**config.mk**
```make
export PLATFORM = ihp-sg13g2
export DESIGN_NAME = obuf_drain_flat
export DESIGN_NICKNAME = d
export VERILOG_FILES = /design/src/rtl/obuf_drain_pkg.sv /design/src/rtl/obuf_drain_if.sv /design/src/rtl/obuf_drain_fifo.sv /design/src/rtl/obuf_drain.sv /design/src/flat_wrapper.sv
export SDC_FILE = /design/constraint.sdc
export NUM_CORES = 1
export LEC_CHECK = 0
export BUFFER_PORTS_ARGS = -buffer_cell sg13g2_buf_2
export CORE_UTILIZATION = 35
export CTS_CLUSTER_DIAMETER = 60
export DETAILED_ROUTE_END_ITERATION = 8
export SLEW_MARGIN = 20
export SYNTH_ARGS = -nofsm -noshare
export SYNTH_HDL_FRONTEND = slang
export SYNTH_SLANG_ARGS = --single-unit
```
**constraint.sdc**
```tcl
create_clock -name clk -period 1.85 [get_ports clk]
set_input_delay 0.37 -clock clk [delete_from_list [all_inputs] [get_ports clk]]
set_output_delay 0.37 -clock clk [all_outputs]
set_load 0.005 [all_outputs]
```
**src/rtl/obuf_drain_pkg.sv**
```systemverilog
// Shared accelerator definitions used by the output-buffer drain engine.
package obuf_drain_pkg;

  typedef enum logic [1:0] {
    ST_IDLE  = 2'd0,
    ST_READ  = 2'd1,
    ST_FLUSH = 2'd2,
    ST_DONE  = 2'd3
  } drain_state_e;

  // Cycles between mem_read_req and valid mem_read_data.
  localparam int OBUF_RD_LATENCY = 1;

endpackage

```
**src/rtl/obuf_drain_if.sv**
```systemverilog
// Valid/ready word stream from the drain engine toward the DDR write path.
interface obuf_drain_if #(
  parameter int DATA_W = 64
);
  logic              valid;
  logic              ready;
  logic [DATA_W-1:0] data;
  logic              last;

  modport master (output valid, output data, output last, input ready);
  modport slave  (input valid, input data, input last, output ready);
endinterface

```
**src/rtl/obuf_drain_fifo.sv**
```systemverilog
// Show-ahead skid FIFO; head is visible whenever non-empty, zero when empty.
module obuf_drain_fifo
  import obuf_drain_pkg::*;
#(
  parameter  int DEPTH = 4,
  parameter  int W     = 64,
  localparam int AW    = $clog2(DEPTH),
  localparam int CW    = AW + 1
) (
  input  logic          clk,
  input  logic          reset,
  input  logic          push_i,
  input  logic [W-1:0]  din_i,
  input  logic          pop_i,
  output logic [W-1:0]  dout_o,
  output logic          empty_o,
  output logic [CW-1:0] cnt_o
);

  logic [W-1:0]  mem_q [DEPTH];
  logic [AW-1:0] wr_ptr_q, rd_ptr_q;
  logic [CW-1:0] cnt_q;

  always_ff @(posedge clk) begin
    if (reset) begin
      wr_ptr_q <= '0;
      rd_ptr_q <= '0;
      cnt_q    <= '0;
    end else begin
      if (push_i) wr_ptr_q <= wr_ptr_q + 1'b1;
      if (pop_i)  rd_ptr_q <= rd_ptr_q + 1'b1;
      case ({push_i, pop_i})
        2'b10:   cnt_q <= cnt_q + 1'b1;
        2'b01:   cnt_q <= cnt_q - 1'b1;
        default: cnt_q <= cnt_q;
      endcase
    end
  end

  always_ff @(posedge clk) begin
    if (push_i) mem_q[wr_ptr_q] <= din_i;
  end

  assign empty_o = (cnt_q == '0);
  assign dout_o  = empty_o ? '0 : mem_q[rd_ptr_q];
  assign cnt_o   = cnt_q;

endmodule

```
**src/rtl/obuf_drain.sv**
```systemverilog
// Drains a tile from the output buffer read port into a valid/ready stream,
// issuing reads only when the skid FIFO has room for every in-flight word.
module obuf_drain
  import obuf_drain_pkg::*;
#(
  parameter int MEM_DATA_WIDTH = 64,
  parameter int MEM_ADDR_WIDTH = 11,
  parameter int COUNT_W        = 16,
  parameter int FIFO_DEPTH     = 4
) (
  input  logic                      clk,
  input  logic                      reset,
  input  logic                      start,
  input  logic [MEM_ADDR_WIDTH-1:0] base_addr,
  input  logic [COUNT_W-1:0]        num_words,
  output logic                      busy,
  output logic                      done,
  output logic                      mem_read_req,
  output logic [MEM_ADDR_WIDTH-1:0] mem_read_addr,
  input  logic [MEM_DATA_WIDTH-1:0] mem_read_data,
  obuf_drain_if.master              m
);

  localparam int FCNT_W = $clog2(FIFO_DEPTH) + 1;

  drain_state_e              state_q;
  logic                      busy_q, done_q;
  logic [MEM_ADDR_WIDTH-1:0] rd_addr_q;
  logic [COUNT_W-1:0]        rd_left_q, tx_left_q;
  logic [OBUF_RD_LATENCY-1:0] vld_pipe_q;

  logic                      rd_req, hs, fifo_empty;
  logic [FCNT_W-1:0]         fifo_cnt;
  logic [FCNT_W:0]           occ;

  // Credit: FIFO entries plus reads whose data has not landed yet.
  always_comb begin
    occ = (FCNT_W+1)'(fifo_cnt);
    for (int i = 0; i < OBUF_RD_LATENCY; i++) occ = occ + (FCNT_W+1)'(vld_pipe_q[i]);
  end

  assign rd_req = (state_q == ST_READ) && (rd_left_q != '0)
                  && (occ < (FCNT_W+1)'(FIFO_DEPTH));
  assign hs     = m.valid && m.ready;

  always_ff @(posedge clk) begin
    if (reset) begin
      state_q    <= ST_IDLE;
      busy_q     <= 1'b0;
      done_q     <= 1'b0;
      rd_addr_q  <= '0;
      rd_left_q  <= '0;
      tx_left_q  <= '0;
      vld_pipe_q <= '0;
    end else begin
      done_q     <= 1'b0;
      vld_pipe_q <= OBUF_RD_LATENCY'({vld_pipe_q, rd_req});
      if (rd_req) begin
        rd_addr_q <= rd_addr_q + 1'b1;
        rd_left_q <= rd_left_q - 1'b1;
      end
      if (hs) tx_left_q <= tx_left_q - 1'b1;
      case (state_q)
        ST_IDLE: if (start) begin
          rd_addr_q <= base_addr;
          rd_left_q <= num_words;
          tx_left_q <= num_words;
          busy_q    <= 1'b1;
          if (num_words == '0) begin
            state_q <= ST_DONE;
            done_q  <= 1'b1;
          end else begin
            state_q <= ST_READ;
          end
        end
        ST_READ: if (rd_req && rd_left_q == COUNT_W'(1)) state_q <= ST_FLUSH;
        ST_FLUSH: if (hs && m.last) begin
          state_q <= ST_DONE;
          done_q  <= 1'b1;
        end
        ST_DONE: begin
          state_q <= ST_IDLE;
          busy_q  <= 1'b0;
        end
        default: state_q <= ST_IDLE;
      endcase
    end
  end

  obuf_drain_fifo #(.DEPTH(FIFO_DEPTH), .W(MEM_DATA_WIDTH)) u_fifo (
    .clk     (clk),
    .reset   (reset),
    .push_i  (vld_pipe_q[OBUF_RD_LATENCY-1]),
    .din_i   (mem_read_data),
    .pop_i   (hs),
    .dout_o  (m.data),
    .empty_o (fifo_empty),
    .cnt_o   (fifo_cnt)
  );

  assign m.valid       = !fifo_empty;
  assign m.last        = m.valid && (tx_left_q == COUNT_W'(1));
  assign mem_read_req  = rd_req;
  assign mem_read_addr = rd_addr_q;
  assign busy          = busy_q;
  assign done          = done_q;

endmodule

```
**src/flat_wrapper.sv**
```systemverilog
// flat-port wrapper written by rule: the top's interface ports become plain ports
module obuf_drain_flat import obuf_drain_pkg::*;
#(
  parameter int MEM_DATA_WIDTH = 64,
  parameter int MEM_ADDR_WIDTH = 11,
  parameter int COUNT_W        = 16,
  parameter int FIFO_DEPTH     = 4
)
  (clk, reset, start, base_addr, num_words, busy, done, mem_read_req, mem_read_addr, mem_read_data, m_valid, m_data, m_last, m_ready);
  obuf_drain_if #(.DATA_W((64))) m_i ();
  input  logic clk;
  input  logic reset;
  input  logic start;
  input  logic [MEM_ADDR_WIDTH-1:0] base_addr;
  input  logic [COUNT_W-1:0] num_words;
  output logic busy;
  output logic done;
  output logic mem_read_req;
  output logic [MEM_ADDR_WIDTH-1:0] mem_read_addr;
  input  logic [MEM_DATA_WIDTH-1:0] mem_read_data;
  output wire logic [$bits(m_i.valid)-1:0] m_valid;
  output wire logic [$bits(m_i.data)-1:0] m_data;
  output wire logic [$bits(m_i.last)-1:0] m_last;
  input wire logic [$bits(m_i.ready)-1:0] m_ready;
  assign m_valid = m_i.valid;
  assign m_data = m_i.data;
  assign m_last = m_i.last;
  assign m_i.ready = m_ready;
  obuf_drain #(.MEM_DATA_WIDTH(MEM_DATA_WIDTH), .MEM_ADDR_WIDTH(MEM_ADDR_WIDTH), .COUNT_W(COUNT_W), .FIFO_DEPTH(FIFO_DEPTH)) u_core (.clk(clk), .reset(reset), .start(start), .base_addr(base_addr), .num_words(num_words), .busy(busy), .done(done), .mem_read_req(mem_read_req), .mem_read_addr(mem_read_addr), .mem_read_data(mem_read_data), .m(m_i));
endmodule
```
=== Word-level counts from Yosys, hierarchy flattened ===
Memories as Yosys holds them, arrays and structs flattened. A register that Yosys moved wholly into a read port is not among the register bits.
Cells that the tools add are included.
Widths: inputs -> output; s select.

* Add/subtract/negate cells: 8
* Order comparisons: 1
* Eq/ne operators: 10
* Mux-type cells: 26
* Reductions and logical operators: 15

{| class="wikitable"
|+ Operator list
! operator !! number
|-
| $mux 16 || 6
|-
| $mux 64 || 1
|-
| $mux 11 || 3
|-
| $eq 16x1->1 const B || 2
|-
| $sub 16x1->16 const B || 2
|-
| $logic_not 16->1 || 1
|-
| $reduce_bool 16->1 || 1
|-
| $mux 2 || 6
|-
| $add 11x1->11 const B || 1
|-
| $pmux 2 s4 || 1
|-
| $eq 2x2->1 const B || 3
|-
| $logic_and 1x1->1 || 6
|-
| $mux 1 || 6
|-
| $pmux 3 s2 || 1
|-
| $add 2x1->2 const B || 2
|-
| $add 3x1->4 || 1
|-
| $eq 2x1->1 const B || 2
|-
| $lt 4x3->1 const B || 1
|-
| $ne 2x2->1 const B || 2
|-
| $pmux 1 s2 || 2
|-
| $reduce_bool 2->1 || 2
|-
| $add 3x1->3 const B || 1
|-
| $logic_not 3->1 || 1
|-
| $reduce_and 3->1 || 1
|-
| other kinds (5) || 5
|}

* Bits in registers: 55
* Bits in writable memories: 256
* Input port bits: 95
* Output and inout bits: 80
* Logic and storage cells: 71
* Memories kept: 1

{| class="wikitable"
|+ Memory list
! name !! words !! bits a word !! read ports !! clocked after memory_dff !! wr ports !! line !! text
|-
| u_core.u_fifo.mem_q || 4 || 64 || 1 || 1 || 1 || obuf_drain_fifo.sv:20 || <nowiki>logic [W-1:0] mem_q [DEPTH];</nowiki>
|}

=== Longest topological paths before layout ===
Gate-level depths: netlist of run 1.

* Depth in word-level cells: 6
* Depth in mapped cells: 8
* Depth with buffers taken out: 6

=== Cells and area by module ===
From an unflattened synthesis of run 1, not the netlist that was laid out.

* Cells, all modules: 1,043
* Area total of the unflattened synthesis: 27,722.1 sq um

{| class="wikitable"
|+ Modules (own cells, without submodules)
! module !! instances !! cells an instance !! area each (sq um) !! sequential area each (sq um)
|-
| obuf_drain_fifo || 1 || 735 || 22,721.7 || 12,982.0
|-
| obuf_drain || 1 || 308 || 5,000.4 || 2,351.5
|}

=== Worst setup path before layout of run 1 ===
No wires, ideal clock.

* Kind: reg2out
* Start point: register with a tool-made name
* End point: output port m_data[10]
* Arrival: 989 ps
* Data required time: 1,480 ps
* Path slack: 491 ps
* Cell stages (with the launch flop): 5
* Path buffers: 2
* Cells stage by stage: dfrbpq_1 buf_1 buf_2 mux4_1 and2_1

{| class="wikitable"
|+ RTL lines
! item !! line !! text
|-
| to (decl) || flat_wrapper.sv:22 || <nowiki>output wire logic [$bits(m_i.data)-1:0] m_data;</nowiki>
|}

=== Worst setup path in the final report of run 1 ===
* Start point: register u_core.rd_left_q[4]
* End point: output port mem_read_req

* Cells in the longest elaborated chain, start to end: 3

{| class="wikitable"
|+ RTL lines
! item !! line !! text
|-
| from (decl) || obuf_drain.sv:29 || <nowiki>logic [COUNT_W-1:0] rd_left_q, tx_left_q;</nowiki>
|-
| from (signal assigned) || obuf_drain.sv:60 || <nowiki>rd_left_q <= rd_left_q - 1'b1;</nowiki>
|-
| from (signal assigned) || obuf_drain.sv:66 || <nowiki>rd_left_q <= num_words;</nowiki>
|-
| $reduce_bool 16->1 || obuf_drain.sv:42 || <nowiki>assign rd_req = (state_q == ST_READ) && (rd_left_q != '0)</nowiki>
|-
| $logic_and 1x1->1 || obuf_drain.sv:42 ||
|-
| $logic_and 1x1->1 || obuf_drain.sv:43 || <nowiki>&& (occ < (FCNT_W+1)'(FIFO_DEPTH));</nowiki>
|-
| to (decl) || flat_wrapper.sv:18 || <nowiki>output logic mem_read_req;</nowiki>
|}

Every way passes these cells.

==> results of run 1 <==
## per-stage QoR
| step | worst slack (ns) | total power [mW] | util |
|---|---|---|---|
| after floorplan | 0.491 | 13.0 | - |
| after global placement | 0.302 | 13.8 | 0.413 |
| after detailed placement | 0.262 | 13.8 | 0.413 |
| after CTS | 0.0270 | 20.5 | 0.448 |
| after global routing | 0.00266 | 21.1 | 0.449 |
| final | 0.154 | 20.4 | 0.449 |
## layout make-up
type | instances | area, um^2 | share of cell area
Sequential cell | 313 | 15300 | 0.455
Multi-Input combinational cell | 656 | 10500 | 0.312
Timing Repair Buffer | 296 | 2810 | 0.0835
Clock buffer | 63 | 2570 | 0.0764
Tie cell | 313 | 2270 | 0.0674
Clock inverter | 14 | 107 | 0.00318
Inverter | 12 | 67.1 | 0.00199
## cell usage after synthesis (all sizes together), types with 4 or more instances
library cell,n
and4,9
nand2,10
inv,12
and2,68
xor2,8
a221oi,6
buf,83
xnor2,21
nor2,22
mux2,256
or2,7
mux4,64
and3,4
a21oi,47
nor2b,12
nand3,15
nand4,11
o21ai,39
or4,6
nor4,16
dfrbpq,313
nor3,29
## repair_timing
action / CTS / global route
hold buffers: 0 / 0
pin swaps: 0 / 3
setup buffers: 0 / 7
setup endpoints to repair: 20 / 50
gates cloned: 0 / 0
gates resized for setup: 3 / 1
## tightest hold or removal path: stages
cell     delay [ns]
buf_2          0.06
nand2_1        0.03
o21ai_1        0.04
## registers in the layout, indices dropped and copies added (netlist names), named ones only
| register | flops |
|---|---|
| u_core.mem_read_addr | 11 |
| u_core.busy | 1 |
| u_core.u_fifo.wr_ptr_q | 2 |
| u_core.u_fifo.rd_ptr_q | 2 |
| u_core.u_fifo.cnt_o | 3 |
| u_core.rd_left_q | 16 |
| u_core.done | 1 |
| u_core.tx_left_q | 16 |
| u_core.state_q | 2 |
| u_core.vld_pipe_q | 1 |
| u_core.u_fifo.mem_q | 256 |
## power by group through the flow
stage	logic, mW	clock network [mW]	registers (mW)
4_1_cts	2.48	6.73	11.3
3_3_place_gp	2.42	0	11.3
5_1_grt	2.70	6.99	11.4
6_report	2.46	6.63	11.3
2_1_floorplan	1.78	0	11.2
3_5_place_dp	2.45	0	11.4
## cells by family (layout without fill, tap and decap cells)
family / after synthesis / after routing / synth area share
compound gates: 93 / 93 / 0.0333
xor+xnor: 29 / 29 / 0.0158
buf+inv: 95 / 385 / 0.0293
flops: 313 / 313 / 0.576
mux: 320 / 320 / 0.266
other cells: 1 / 313 / 0.000273
simple gates: 214 / 214 / 0.0794
## layer usage
layer   wire length, um  GRT usage  share of wire
Metal2            25000      0.152           0.51
Metal3            23600      0.115           0.48
Metal4              260          0         0.0053
Metal5               21          0        0.00043
## worst paths after layout
| check | endpoint | slack (ns) | cells past startpoint |
|---|---|---|---|
| worst max-delay path | mem_read_req | 0.15 | 5 |
| worst min-delay path | u_core.mem_read_addr[3]$_SDFF_PP0_ | 0.22 | 3 |
| worst max register to register | u_core.u_fifo.mem_q[0][57]$_DFFE_PP_ | 0.31 | 7 |
| worst min register to register | u_core.rd_left_q[9]$_SDFF_PP0_ | 0.31 | 2 |
==> impl_metrics.tcl, run 1 <==
set metrics [dict create \
    stdcell_count 1667 \
    power_switching_mw 3.57 \
    final_common_cell "tiehi" \
    crit_start "u_core.rd_left_q[4]$_SDFF_PP0_" \
    die_h_um 311 \
    drv_fanout 0 \
    fillCellCount 4229 \
    cp_max_fo 4 \
    grt_pass1_wl_um 75300 \
    synth_cell_types 35 \
    leakage_nw 2830 \
    min_path_type "input port to register" \
    slowest_stage "or4_1" \
    critPathTopFamily "simple AND/OR/NAND/NOR gates" \
    clockPowerShare 0.325 \
    tapCellCount 0 \
    fmax_mhz 589 \
    r2r_start "u_core.vld_pipe_q$_SDFF_PP0_" \
    grt_max_degree 9 \
    flow.area_growth_from_synthesis_pct 26.5 \
    seqPwrFrac 0.554 \
    yosysSeqAreaShare 0.576 \
    fin_worst_skew_ns 0.0151 \
    clkLatencyLatePin_ns 0.34 \
    sw_frac_of_total 0.175 \
    cts_buffer_depth 3 \
    layout_min_cycle_time_ns 1.70 \
    rsz0062_at_grt "no" \
    cts_sinks 313 \
    fin_setup_tns_ns 0 \
    io_buffers 174 \
    rows 72 \
    drt-total-wl_um 48800 \
    crit_type "register to primary output" \
    holdWs_ns 0.219 \
    critPathBufInv 2 \
    grt_remaining_overflow 0 \
    htreeDepth 3 \
    p_int_mw 16.8 \
    final_hold_viol_count 0 \
    finalMaxSlewViolations 0 \
    nets 1742 \
    post_drt_wl_per_cell_um 29.3 \
    crit_chain "or4_1 -> or4_1 -> o21ai_1 -> inv_1 -> buf_2" \
    drc 0 \
    die_w_um 311 \
    cts_root_buffer "buf_8" \
    hold_path.startpoint "base_addr[3]" \
    track_usage 0.0659 \
    p_comb_frac 0.121 \
    yosys.area.top_type "dfrbpq_1" \
    placed_area_mm2 0.0309 \
    dp_hpwl_um 37500 \
    cp-end-kind "primary output" \
    max-cap-violations 0 \
    dr.pass1.iters 6 \
    clk_pin_slew_ns 0.03 \
    yosys-top-cells-area "dfrbpq_1 58%, mux2_1 17%, mux4_1 9.2%" \
    setup_viol 0 \
    worstPathArrival_ns 1.33 \
    yosys_warnings 1 \
    drive_above_1_share 0.185 \
    ant_nets 0 \
    antenna_found_initial 0 \
    vdd_ir_drop_max_v 0.0110 \
    numCtsBuffers 55 \
    dieArea_mm2 0.0966 \
    p_per_area_mw_per_mm2 605 \
    drt_iter0_markers 348 \
    grt_pass1_vias 10600 \
    gp_congestion 0.525 \
    cts_tree "done" \
    timing.final.crit_share 0.917 \
    fp.coreArea_mm2 0.0750 \
    tightestPinTransition_ns 0.384 \
    vias 9501 \
    viasPerCell 5.70 \
    ios 175 \
    mostFrequentLayoutCells "313 x tiehi, 311 x dfrbpq_1, 256 x mux2_1" \
    crit_top_cell "or4_1" \
    avgSynthCellArea_um2 25.0 \
    initial_core_util 0.355 \
    ys_seq_elements 313 \
    synth_top_cell_area_share 0.576 \
    status "finished clean" \
    max_stage_delay_ns 0.28 \
    final_area_mm2 0.0337 \
    cp.required_ns 1.48 \
    dp_cells 1583 \
    relSlewSlack 0.847 \
    synthFlopType "dfrbpq_1" \
    start_kind "register" \
    netlist_area_mm2 0.0266 \
    n_antenna_cell 0 \
    syn_inst 1065 \
]
(Power assumes the default switching activity.)
==> inputs of run 2 (changes only) <==
==> constraint.sdc (replaced) <==
create_clock -name clk -period 1.38 [get_ports clk]
set_input_delay 0.276 -clock clk [delete_from_list [all_inputs] [get_ports clk]]
set_output_delay 0.276 -clock clk [all_outputs]
set_load 0.005 [all_outputs]
==> run 2 against run 1 <==
- the flow now finishes with violations (setup timing)
- final cell count rose by 3.7%
- clock skew shrank 0.0053 ns
- sequential share of layout area is 1.8 points lower
- critical endpoint is now m_last
==> impl_metrics.tcl, run 2 (synthesized netlist as in run 1, its figures left out) <==
set metrics [dict create \
    worstPathArrival_ns 1.25 \
    dr.pass1.iters 4 \
    cts_root_buffer "buf_8" \
    hold_path.startpoint "base_addr[3]" \
    placed_area_mm2 0.0311 \
    crit_start "u_core.tx_left_q[9]$_SDFF_PP0_" \
    tapCellCount 0 \
    fin_setup_tns_ns -3.16 \
    die_h_um 311 \
    grt_pass1_vias 10700 \
    dieArea_mm2 0.0966 \
    setup_viol 65 \
    cp-end-kind "primary output" \
    cp.required_ns 1.10 \
    dp_hpwl_um 37500 \
    holdPathEnd "u_core.mem_read_addr[3]$_SDFF_PP0_" \
    p_total_mw 27.7 \
    rr_worst_depth 8 \
    drc 0 \
    gp_congestion 0.528 \
    crit_type "register to primary output" \
    violations "setup timing" \
    timing.final.crit_share 1.11 \
    clk_pin_slew_ns 0.03 \
    fin_worst_skew_ns 0.00979 \
    crit_chain "nor4_2 -> nand3_1 -> buf_1 -> nor4_2 -> buf_2" \
    fp.coreArea_mm2 0.0750 \
    r2r-end "u_core.rd_left_q[14]$_SDFF_PP0_" \
    die_w_um 311 \
    drt-total-wl_um 49900 \
    clkLatencyLatePin_ns 0.33 \
    final_area_mm2 0.0351 \
    mostFrequentLayoutCells "313 x tiehi, 301 x dfrbpq_1, 256 x mux2_1" \
    ant_nets 0 \
    largest_reg_flops 256 \
    cts_sinks 313 \
    cts_buffer_depth 3 \
    grt_max_degree 9 \
    drt_iter0_markers 343 \
    cts_tree "done" \
    post_drt_wl_per_cell_um 28.9 \
    io_buffers 174 \
    layout_min_cycle_time_ns 1.52 \
    p_per_area_mw_per_mm2 788 \
    rows 72 \
    flow.area_growth_from_synthesis_pct 31.9 \
    tightestPinTransition_ns 0.277 \
    largest_register "u_core.u_fifo.mem_q" \
    hold_buffers 0 \
    slowest_stage "nor4_2" \
    ios 175 \
    fmax_mhz 656 \
    r2r_start "u_core.rd_left_q[2]$_SDFF_PP0_" \
    antenna_found_initial 0 \
    final_common_cell "tiehi" \
    drive_above_1_share 0.210 \
    place_ws_ns -0.0539 \
    relSlewSlack 0.889 \
    max_stage_delay_ns 0.20 \
    vdd_ir_drop_max_v 0.0166 \
    max-cap-violations 0 \
    drv_fanout 0 \
    numCtsBuffers 53 \
    n_antenna_cell 0 \
    htreeDepth 3 \
    status "finished, violations left" \
    rsz0062_at_grt "yes" \
    top_regs "u_core.u_fifo.mem_q x256, u_core.rd_left_q x16, u_core.tx_left_q x16" \
    vias 9707 \
    viasPerCell 5.62 \
    whs_path_depth 3 \
    min_path_type "input port to register" \
    finalMaxSlewViolations 0 \
    track_usage 0.0663 \
    cp_max_fo 2 \
    grt_remaining_overflow 0 \
    nets 1807 \
    final_hold_viol_count 0 \
    initial_core_util 0.355 \
    crit_top_cell "nor4_2" \
    leakage_nw 2770 \
    reg2reg_slack_ns 0.05 \
    grt_pass1_wl_um 76000 \
    setup_slack_ns -0.145 \
    start_kind "register" \
]
-- run 2: how the worst max path moves through the flow --
stage                 end  slack, ns  cells after the start
4_1_cts            m_last      -0.21                      5
3_5_place_dp       m_last      -0.05                      6
2_1_floorplan  m_data[10]       0.12                      4
5_1_grt            m_last      -0.26                      5
3_3_place_gp       m_last      -0.05                      6
6_report           m_last      -0.14                      5
-- run 2: area by class of cell --
class	count	area, um^2
clock buffers	62	2550
multi-input cells	656	10600
repair buffers	363	4210
flip-flops and latches	313	15400
tie cells	313	2270
clock inverters	9	65.3
fillers	4155	39900
inverters	12	67.1
-- run 2: layer usage --
layer   up-vias  GRT usage  wire, um
Metal5        -          0         0
Metal4        0          0       530
Metal3       98      0.115     23700
Metal2     4395      0.154     25700
Metal1     5214          -         -
-- run 2: timing repair --
action / 4_1_cts / 5_1_grt
cloned: 0 / 0
pin swaps: 49 / 37
setup buffers: 20 / 34
gates resized for setup: 71 / 38
endpoints found under the setup margin: 67 / 146
-- run 2: critical path, delay by kind of cell (launching register included) --
kind	cells	cell delay, ns
and+or+nand+nor	3	0.50
buffers and inverters	2	0.25
DFF	1	0.18
-- run 2: through the flow --
step           cells  utilization  hold WS (ns)
2_1_floorplan   1377            -         0.276
6_report        1728        0.468         0.106
3_5_place_dp    1609        0.415         0.300
4_1_cts         1699        0.462        0.0729
5_1_grt         1728        0.468        0.0738
3_3_place_gp    1609        0.415         0.296
-- run 2: where the power goes --
part           switching, mW  internal (mW)
Combinational           1.34           2.45
Clock                   2.87           5.90
Sequential             0.614           14.5
==> inputs of run 3 (changes only) <==
--- a/config.mk
+++ b/config.mk
@@ -6,9 +6,11 @@
 export NUM_CORES = 1
 export LEC_CHECK = 0
 export BUFFER_PORTS_ARGS = -buffer_cell sg13g2_buf_2
-export CORE_UTILIZATION = 35
+export CORE_UTILIZATION = 53
 export CTS_CLUSTER_DIAMETER = 60
 export DETAILED_ROUTE_END_ITERATION = 8
+export PLACE_DENSITY = 0.79
+export REMOVE_ABC_BUFFERS = 1
 export SLEW_MARGIN = 20
 export SYNTH_ARGS = -nofsm -noshare
 export SYNTH_HDL_FRONTEND = slang
==> run 3 against run 2 <==
- the run still ends with setup timing unresolved
- final cell count shrank 1.5%
- sequential share of layout area is 1.1 points higher
- first-iteration DRC count up 26%
- register-to-register slack barely moved
- critical path type unchanged
- maximum frequency rose by 4.2%
- total power is 1.7% lower
- worst setup slack improved by 0.061 ns
- via count rose by 1.2%
- global-route usage is 2.7 points higher
- count of clock-buffer cells in the layout fell by 3
==> impl_metrics.tcl, run 3 (synthesized netlist as in run 1, its figures left out) <==
set metrics [dict create \
    status "finished, violations left" \
    violations "setup timing" \
    dieArea_mm2 0.0671 \
    leakage_nw 1200 \
    hold_buffers 0 \
    routed-wl-metal3_um 21200 \
    dr.pass1.iters 5 \
    max-cap-violations 0 \
    power_switching_mw 4.76 \
    mostFrequentLayoutCells "313 x tiehi, 303 x dfrbpq_1, 256 x mux2_1" \
    clk_pin_slew_ns 0.03 \
    fp.coreArea_mm2 0.0490 \
    top_regs "u_core.u_fifo.mem_q x256, u_core.rd_left_q x16, u_core.tx_left_q x16" \
    track_usage 0.0935 \
    final_util 0.699 \
    cp.required_ns 1.10 \
    wl_metal2_um 26700 \
    drt-total-wl_um 48800 \
    rsz0062_at_grt "yes" \
    fin_worst_skew_ns 0.00671 \
    p_per_area_mw_per_mm2 794 \
    post_drt_wl_per_cell_um 28.7 \
    max_stage_delay_ns 0.24 \
    grt_pass1_wl_um 74200 \
    largest_reg_flops 256 \
    ios 175 \
    dp_hpwl_um 36200 \
    cts_tree "done" \
    fmax_mhz 683 \
    drv_fanout 0 \
    placed_area_mm2 0.0309 \
    final_area_mm2 0.0343 \
    p_comb_frac 0.130 \
    drt_iter0_markers 433 \
    drive_above_1_share 0.197 \
    p_int_mw 22.4 \
    vias 9825 \
    seqPwrFrac 0.558 \
    cts_sinks 313 \
    start_kind "register" \
    cp_max_fo 8 \
    nets 1782 \
    gp_congestion 0.507 \
    crit_type "register to primary output" \
    highest_layer "Metal4" \
    die_w_um 259 \
    largest_register "u_core.u_fifo.mem_q" \
    htreeDepth 3 \
    flow.area_growth_from_synthesis_pct 28.8 \
    grt_remaining_overflow 0 \
    critPathTopFamily "buffers and inverters" \
    grt_pass1_vias 10600 \
    tapCellCount 0 \
    cp-end-kind "primary output" \
    timing.final.crit_share 1.06 \
    die_h_um 259 \
    cts_buffer_depth 3 \
    clockPowerShare 0.313 \
    rows 58 \
    wl_metal4_um 889 \
    r2r_start "u_core.rd_left_q[6]$_SDFF_PP0_" \
    tightestPinTransition_ns 0.294 \
    n_antenna_cell 0 \
    critPathBufInv 3 \
    initial_core_util 0.543 \
    relSlewSlack 0.883 \
    vdd_ir_drop_max_v 0.0109 \
    min_path_type "input port to register" \
    clkLatencyLatePin_ns 0.32 \
    sw_frac_of_total 0.175 \
    layout_min_cycle_time_ns 1.46 \
    final_hold_viol_count 0 \
    slowest_stage "dfrbpq_2" \
    hold_path.startpoint "base_addr[3]" \
    final_common_cell "tiehi" \
    viasPerCell 5.77 \
    ant_nets 0 \
    grt_max_degree 9 \
    cts_root_buffer "buf_8" \
    finalMaxSlewViolations 0 \
    antenna_found_initial 0 \
    worstPathArrival_ns 1.19 \
    crit_chain "buf_16 -> buf_8 -> mux4_1 -> and2_1 -> buf_2" \
    drc 0 \
    setup_viol 66 \
    setup_slack_ns -0.0840 \
    io_buffers 174 \
    numCtsBuffers 52 \
]
## run 3: cell types whose count changed in the layout (fill, tap and decap cells not counted), moves of 3 or more
cell	previous run	this run
nor3_2	10	7
buf_4	11	7
buf_16	69	58
nor3_1	19	22
buf_8	37	26
buf_2	201	207
buf_1	107	100
## run 3: worst paths after layout
path,end,slack (ns),cells after the start
max reg2reg,u_core.mem_read_addr[6]$_SDFF_PP0_,0.04,7
max,m_data[26],-0.08,5
min reg2reg,u_core.rd_left_q[9]$_SDFF_PP0_,0.30,2
min,u_core.mem_read_addr[3]$_SDFF_PP0_,0.14,3
## run 3: metrics by stage
stage	instances	setup slack [ns]	hold slack (ns)	TNS (ns)	total power, mW
final	1702	-0.0840	0.138	-3.14	27.2
after global routing	1702	-0.180	0.123	-9.58	28.0
after CTS	1680	-0.120	0.116	-4.45	27.1
after detailed placement	1598	-0.0204	0.298	-0.177	18.5
after global placement	1598	0.0228	0.293	0	18.3
after floorplan	1294	-2.54	0.278	-555.12	17.5
## run 3: power groups by stage
stage          Clock, mW  Combinational [mW]  Sequential, mW
5_1_grt             8.90                3.83            15.3
6_report            8.51                3.53            15.2
3_3_place_gp           0                3.15            15.2
4_1_cts             8.57                3.37            15.2
2_1_floorplan          0                2.46            15.1
3_5_place_dp           0                3.22            15.3
## run 3: worst reg2reg max path, stage by stage (launching register included)
cell and delay [ns]:
dfrbpq_2 0.19, or4_1 0.22, buf_1 0.11, nor4_2 0.15
buf_2 0.15, nand2_2 0.11, a221oi_1 0.20, nor3_2 0.08
## run 3: cell type report
class	count	area, um^2
Clock inverter	10	76.2
Multi-Input combinational cell	656	10600
Clock buffer	59	2460
Sequential cell	313	15400
Timing Repair Buffer	339	3490
Fill cell	2083	14800
Tie cell	313	2270
Inverter	12	67.1
## run 3: per-layer routing
metal,vias up,global-route usage
Metal1,5170,-
Metal2,4518,0.233
Metal3,137,0.147
Metal4,0,0.00219
Metal5,-,0
## run 3: what timing repair did
item	CTS	global route
hold endpoints to repair	0	0
resized for setup	48	40
setup endpoints to repair	78	109
setup buffers	13	24
pin swaps	9	32
